<file path="src/rtl/acc_drain.sv">
// acc_drain -- snapshot-and-stream drain for a MAC accumulator array.
//
// On a capture request in IDLE, every PE accumulator (20-bit signed) and the
// INT4/INT8 layout select are latched. The snapshot is then streamed out one
// word per valid/ready handshake, and the MAC array is told to clear with a
// single-cycle pulse in the first output cycle.
//
//   INT8 layout : NUM_PE words, PE 0 first, each word passed through as is.
//   INT4 layout : 2*NUM_PE words; per PE the low 10-bit half [9:0] comes
//                 first, then the high half [19:10], each sign-extended.
//
// Optional feature (compile-time macro):
//   ACC_DRAIN_RELU_EN  defined   -> negative output words are clamped to 0.
//                      undefined -> words are emitted as signed values.
//
// Parameters:
//   NUM_PE       number of accumulators per snapshot (1..16)
//
// Ports:
//   clock        single clock, rising edge
//   reset        synchronous, active-low reset
//   capture      snapshot request (acted on only in IDLE)
//   i_int4_mode  layout select sampled with capture (0 = INT8, 1 = INT4)
//   acc_in       packed accumulators, PE k at bits [20k+19:20k]
//   clear_acc    one-cycle pulse clearing the MAC array after a snapshot
//   busy         snapshot held / streaming
//   o_valid      output word valid
//   i_ready      downstream ready
//   o_data       signed output word
//   o_index      index of the current word within the snapshot
//   o_last       final word of the snapshot
//   dropped      sticky: a capture arrived while busy and was ignored

module acc_drain #(
  parameter int NUM_PE = 4
) (
  input  logic                   clock,
  input  logic                   reset,
  input  logic                   capture,
  input  logic                   i_int4_mode,
  input  logic [NUM_PE*20-1:0]   acc_in,
  output logic                   clear_acc,
  output logic                   busy,
  output logic                   o_valid,
  input  logic                   i_ready,
  output logic [19:0]            o_data,
  output logic [4:0]             o_index,
  output logic                   o_last,
  output logic                   dropped
);

  localparam logic [4:0] LAST_INT8 = 5'(NUM_PE - 1);
  localparam logic [4:0] LAST_INT4 = 5'(2 * NUM_PE - 1);

  typedef enum logic {
    IDLE   = 1'b0,
    STREAM = 1'b1
  } state_t;

  state_t      state;
  state_t      state_n;

  logic [4:0]  idx;
  logic [4:0]  idx_n;
  logic        int4_q;
  logic        clear_q;
  logic        dropped_q;
  logic [19:0] snap [NUM_PE];

  logic        load;
  logic        drop_set;
  logic        is_last;
  logic [4:0]  last_idx;

  logic [4:0]  pe_sel;
  logic        hi_half;
  logic [19:0] pe_word;
  logic [19:0] sel_word;
  logic [19:0] out_word;

  // ---------------------------------------------------------------------------
  // Sequential state: FSM register, word index, snapshot, flags
  // ---------------------------------------------------------------------------
  always_ff @(posedge clock) begin
    if (!reset) begin
      state     <= IDLE;
      idx       <= '0;
      int4_q    <= 1'b0;
      clear_q   <= 1'b0;
      dropped_q <= 1'b0;
      for (int unsigned k = 0; k < NUM_PE; k++) begin
        snap[k] <= '0;
      end
    end else begin
      state   <= state_n;
      idx     <= idx_n;
      // The clear pulse lands in the first STREAM cycle: it is simply the
      // load strobe delayed by one clock.
      clear_q <= load;
      if (load) begin
        int4_q <= i_int4_mode;
        for (int unsigned k = 0; k < NUM_PE; k++) begin
          snap[k] <= acc_in[20*k +: 20];
        end
      end
      if (drop_set) begin
        dropped_q <= 1'b1;
      end
    end
  end

  // ---------------------------------------------------------------------------
  // Next-state logic
  // ---------------------------------------------------------------------------
  assign last_idx = int4_q ? LAST_INT4 : LAST_INT8;
  assign is_last  = (idx == last_idx);

  always_comb begin
    state_n  = state;
    idx_n    = idx;
    load     = 1'b0;
    drop_set = 1'b0;

    unique case (state)
      IDLE: begin
        if (capture) begin
          load    = 1'b1;
          idx_n   = '0;
          state_n = STREAM;
        end
      end

      STREAM: begin
        // Any capture while streaming is ignored, including the cycle of
        // the final handshake; the stream itself is unaffected.
        if (capture) begin
          drop_set = 1'b1;
        end
        if (i_ready) begin
          if (is_last) begin
            idx_n   = '0;
            state_n = IDLE;
          end else begin
            idx_n   = idx + 5'd1;
          end
        end
      end

      default: begin
        state_n = IDLE;
        idx_n   = '0;
      end
    endcase
  end

  // ---------------------------------------------------------------------------
  // Word selection
  // ---------------------------------------------------------------------------
  // INT4 uses two output words per PE, so the PE number is idx/2 and idx[0]
  // picks the half; INT8 maps index straight to PE.
  assign pe_sel  = int4_q ? {1'b0, idx[4:1]} : idx;
  assign hi_half = int4_q & idx[0];

  always_comb begin
    pe_word = '0;
    for (int unsigned k = 0; k < NUM_PE; k++) begin
      if (pe_sel == 5'(k)) begin
        pe_word = snap[k];
      end
    end
  end

  always_comb begin
    sel_word = pe_word;
    if (int4_q) begin
      if (hi_half) begin
        sel_word = {{10{pe_word[19]}}, pe_word[19:10]};
      end else begin
        sel_word = {{10{pe_word[9]}}, pe_word[9:0]};
      end
    end
  end

`ifdef ACC_DRAIN_RELU_EN
  assign out_word = sel_word[19] ? '0 : sel_word;
`else
  assign out_word = sel_word;
`endif

  // ---------------------------------------------------------------------------
  // Outputs (all forced to zero in IDLE)
  // ---------------------------------------------------------------------------
  assign busy      = (state == STREAM);
  assign o_valid   = (state == STREAM);
  assign clear_acc = clear_q;
  assign dropped   = dropped_q;
  assign o_data    = (state == STREAM) ? out_word : '0;
  assign o_index   = (state == STREAM) ? idx : '0;
  assign o_last    = (state == STREAM) & is_last;

endmodule

</file>
<file path="config.mk">
export PLATFORM = ihp-sg13g2
export DESIGN_NAME = acc_drain
export DESIGN_NICKNAME = d
export VERILOG_FILES = /design/src/rtl/acc_drain.sv
export SDC_FILE = /design/constraint.sdc
export NUM_CORES = 1
export LEC_CHECK = 0
export ABC_AREA = 1
export BUFFER_PORTS_ARGS = -buffer_cell sg13g2_buf_2
export CAP_MARGIN = 10
export CORE_MARGIN = 24
export CORE_UTILIZATION = 45
export CTS_CLUSTER_SIZE = 6
export DETAILED_ROUTE_END_ITERATION = 7
export PLACE_DENSITY = 0.69
export SETUP_SLACK_MARGIN = 0.05
export SYNTH_ARGS = -nofsm -noshare
export SYNTH_HDL_FRONTEND = slang
export SYNTH_SLANG_ARGS = --single-unit
</file>
<file path="constraint.sdc">
create_clock -name clock -period 1.5 [get_ports clock]
set_clock_uncertainty 0.1 [all_clocks]
set_input_delay 0.225 -clock clock [delete_from_list [all_inputs] [get_ports clock]]
set_output_delay 0.225 -clock clock [all_outputs]
set_load 0.02 [all_outputs]
</file>
==> summary.txt <==
Synthesis
  • Syn_area_per_cell: 14.34 µm²
  • Post-synthesis compound-gate area fraction: 15.45%
  • Warnings, synthesis: 1
  • Multiplexer share of the synthesized area: 0%
  • Post-synthesis share of cell area spent on and, or, nand and nor gates: 21.34%
  • Xor/xnor share of the synthesized area: 0%
  • Syn Inst Count: 587
  • Number of distinct library cell variants in the gate-level netlist after synthesis: 28
  • Combined area of all synthesized cells: 0.008417 mm²
  • Seq/Total Area, Yosys: 51.80%
  • Combinational family with the most area after synthesis: simple AND/OR/NAND/NOR gates
  • Number of register bits inferred by synthesis: 89

STA
  • Max Freq: 477.4 MHz
  • Pins over their fanout limit: 1
  • RSZ-0062 raised after global routing: true
  • Final-report setup violation count: 26
  • Min Clock Period, post-route: 2.095 ns
  • Slack of the critical path: -0.5946 ns
  • Transition time at the pin with the least slew margin: 0.2213 ns
  • Period utilization: 139.6%
  • Final-report hold violation count: 0
  • Fin. max-slew vios: 0
  • Max-slew headroom: 91.17%

Clock tree
  • CTS Sinks: 89
  • Number of clock buffers inserted by TritonCTS: 17
  • CTS tree: built
  • Master cell of the clock root buffer: buf_4
  • Insertion delay of the later-clocked pin in the worst-skew pair: 0.34 ns
  • Clock transition time at the flip-flop clock pins of the worst setup and hold paths: 0.04 ns
  • Maximum clock insertion buffer count: 2
  • Level count of the clock H-tree: 4

Final layout
  • Register Area: 0.004369 mm²
  • Final layout net count: 1069
  • Ratio of cells with drive above 1 in the final layout: 25.58%
  • Commonest cells after routing, fill and taps aside: 129 x nand2_1, 122 x buf_2, 100 x inv_1
  • Synthesis-to-finish area growth: 56.76%
  • Most common library cell in the layout ignoring fill and taps: nand2_1
  • Antenna Cells: 0
  • Multi-input gate area: 0.003284 mm²
  • # fillers: 803
  • Final standard cell count with taps included and fillers excluded: 989

GRT
  • Metal3 Use GR: 13.70%
  • Top Usage Layer GRT: Metal2
  • Number of global-route vias before repair: 5236
  • Global-route wire length before repair: 35.31 mm
  • Metal4 Track Usage GR: 0.3312%
  • Total congestion overflow after global routing: 0
  • Global routing Metal2 resource utilization: 24.13%
  • Pin count of the biggest net entering global routing: 17
  • Global-route usage over all layers: 9.234%
  • Initial antenna violation count: 0

Critical path
  • R2R depth: 17
  • Endpoint arrival time on the critical path: 1.77 ns
  • Reg2Reg Launch Point: idx[0]
  • Gate family responsible for the most delay along the worst path: simple AND/OR/NAND/NOR gates
  • Slack of the worst reg-to-reg path: -0.16 ns
  • Data required time of the worst path: 1.17 ns
  • RR Endpoint: idx[3]
  • Cell seen most often among critical-path stages: nand2_2
  • Critical path startpoint category: flop
  • Critical Path End Type: output port
  • Chain of cells forming the critical path: buf_8, inv_8, nand2_2, nand2_2, nor2_2, buf_1, nand3_1, nand2_2, nor2_2, nand2_2, nand3_1, buf_8, a21oi_2, buf_8
  • Crit path largest cell delay: 0.21 ns
  • Critical path fanouts, max: 7
  • Kind of critical path: flop to output port
  • Cell at the slowest stage of the critical path: dfrbpq_2
  • Buf/Inv on CP: 5

Die
  • Tap cell count: 0
  • Starting density of the core: 46.67%
  • Area of the die: 0.03414 mm²
  • Standard-cell row count: 35
  • Core Box Area: 0.01804 mm²
  • DIE HEIGHT: 184.8 µm
  • Boundary Pins: 115
  • Die width: 184.8 µm

Min path
  • Worst hold path class: flop to flop
  • Worst-case hold path end point: dropped
  • Worst hold start: dropped
  • Worst Hold Path Cells: 2

Drt
  • Detail Route Antenna Nets: 0
  • Vias post-DR: 5155
  • Drt first-iter violations: 273
  • Via-to-Cell Ratio: 5.212
  • Routed len/inst: 23.66 µm
  • Final wirelength: 23.40 mm
  • Router iterations before antenna repair: 5
  • DRC errors left: 0

Power
  • Power after layout: 5.705 mW
  • Max IR drop VDD: 0.01224 V
  • Leakage power total: 420.3 nW
  • Pwr per Cell Area: 432.4 mW/mm²

Job
  • Number of max-cap violations: 0

Placement
  • Post-detailed-placement half-perimeter wirelength: 16.92 mm
  • IO buf count: 114
  • RD Place Congestion: 0.5330
  • Placed cell count: 847
  • Worst-case setup slack after placement: -0.2246 ns

Run status
  • Failing checks: fanout limit, setup timing
  • Status: finished with violations
-- tightest hold or removal path, cell delays in order (launching register included) --
cell	delay, ns
dfrbpq_1	0.18
a21oi_1	0.05
nor2_1	0.03
-- cell families (layout without fill, tap and decap cells) --
group	Yosys count	count (layout)
buffers and inverters	133	447
AO/OA/AOI/OAI	136	136
other	1	89
flip-flops	89	89
AND/OR/NAND/NOR	228	228
-- through the flow --
| stage | hold slack, ns | setup TNS, ns | utilization [%] | area (µm²) |
|---|---|---|---|---|
| 6_report | 0.1957 | -11.07 | 73.16 | 13190 |
| 5_1_grt | 0.2147 | -13.82 | 73.16 | 13190 |
| 4_1_cts | 0.1966 | -9.157 | 71.64 | 12920 |
| 3_5_place_dp | 0.1858 | -3.473 | 57.87 | 10440 |
| 3_3_place_gp | 0.1791 | -2.337 | 57.87 | 10440 |
| 2_1_floorplan | 0.1765 | 0 | - | 9056 |
-- power by group --
| part | switching, mW | internal [mW] |
|---|---|---|
| registers | 0.0474 | 3.38 |
| clock network | 0.630 | 0.819 |
| logic | 0.408 | 0.424 |
| total | 1.09 | 4.62 |
-- Yosys cell counts (all sizes together) --
cell type,number,area [µm²]
nor3,2,25.40
and3,1,12.70
nor4,1,10.89
tiehi,1,7.258
nor2b,11,103.4
o21ai,98,889.1
nor2,37,279.4
nand3,9,81.65
nand2b,9,81.65
a21oi,34,368.3
nand2,150,1114
nand4,8,87.09
inv,102,584.2
buf,31,368.3
a22oi,4,43.39
dfrbpq,89,4360
-- cell type report --
| type | count | area share, % |
|---|---|---|
| Timing Repair Buffer | 321 | 29.29 |
| Clock buffer | 17 | 2.970 |
| Clock inverter | 7 | 0.2888 |
| Inverter | 102 | 4.552 |
| Sequential cell | 89 | 33.11 |
| Tie cell | 89 | 4.895 |
| Multi-Input combinational cell | 364 | 24.89 |
-- sequential cells by signal, indices dropped and copies added, names as in the netlist --
| register | cells |
|---|---|
| dropped | 1 |
| int4_q | 1 |
| snap | 80 |
| busy | 1 |
| idx | 5 |
| clear_acc | 1 |
-- how the worst max path moves through the flow --
stage                start         end  slack (ns)  cells after the start
floorplan           int4_q  o_data[17]        0.07                     13
global placement    int4_q  o_data[15]       -0.16                     12
detailed placement  int4_q  o_data[10]       -0.22                     14
CTS                 int4_q  o_data[10]       -0.51                     14
global route        int4_q  o_data[10]       -0.69                     14
finish              int4_q  o_data[10]       -0.59                     14
-- per-layer routing --
layer | routed length [µm] | up-vias
Metal4 | 1139 | 3
Metal3 | 9636 | 196
Metal1 | - | 2619
Metal2 | 12610 | 2337
Metal5 | 21 | -
-- what timing repair did --
| action | CTS | global route |
|---|---|---|
| resized for setup | 79 | 43 |
| setup endpoints to repair | 23 | 68 |
| setup buffers | 33 | 19 |
| endpoints found under the hold margin | 86 | 0 |
| pin swaps | 22 | 22 |
| hold buffers | 85 | 0 |
(Power assumes the default switching activity.)
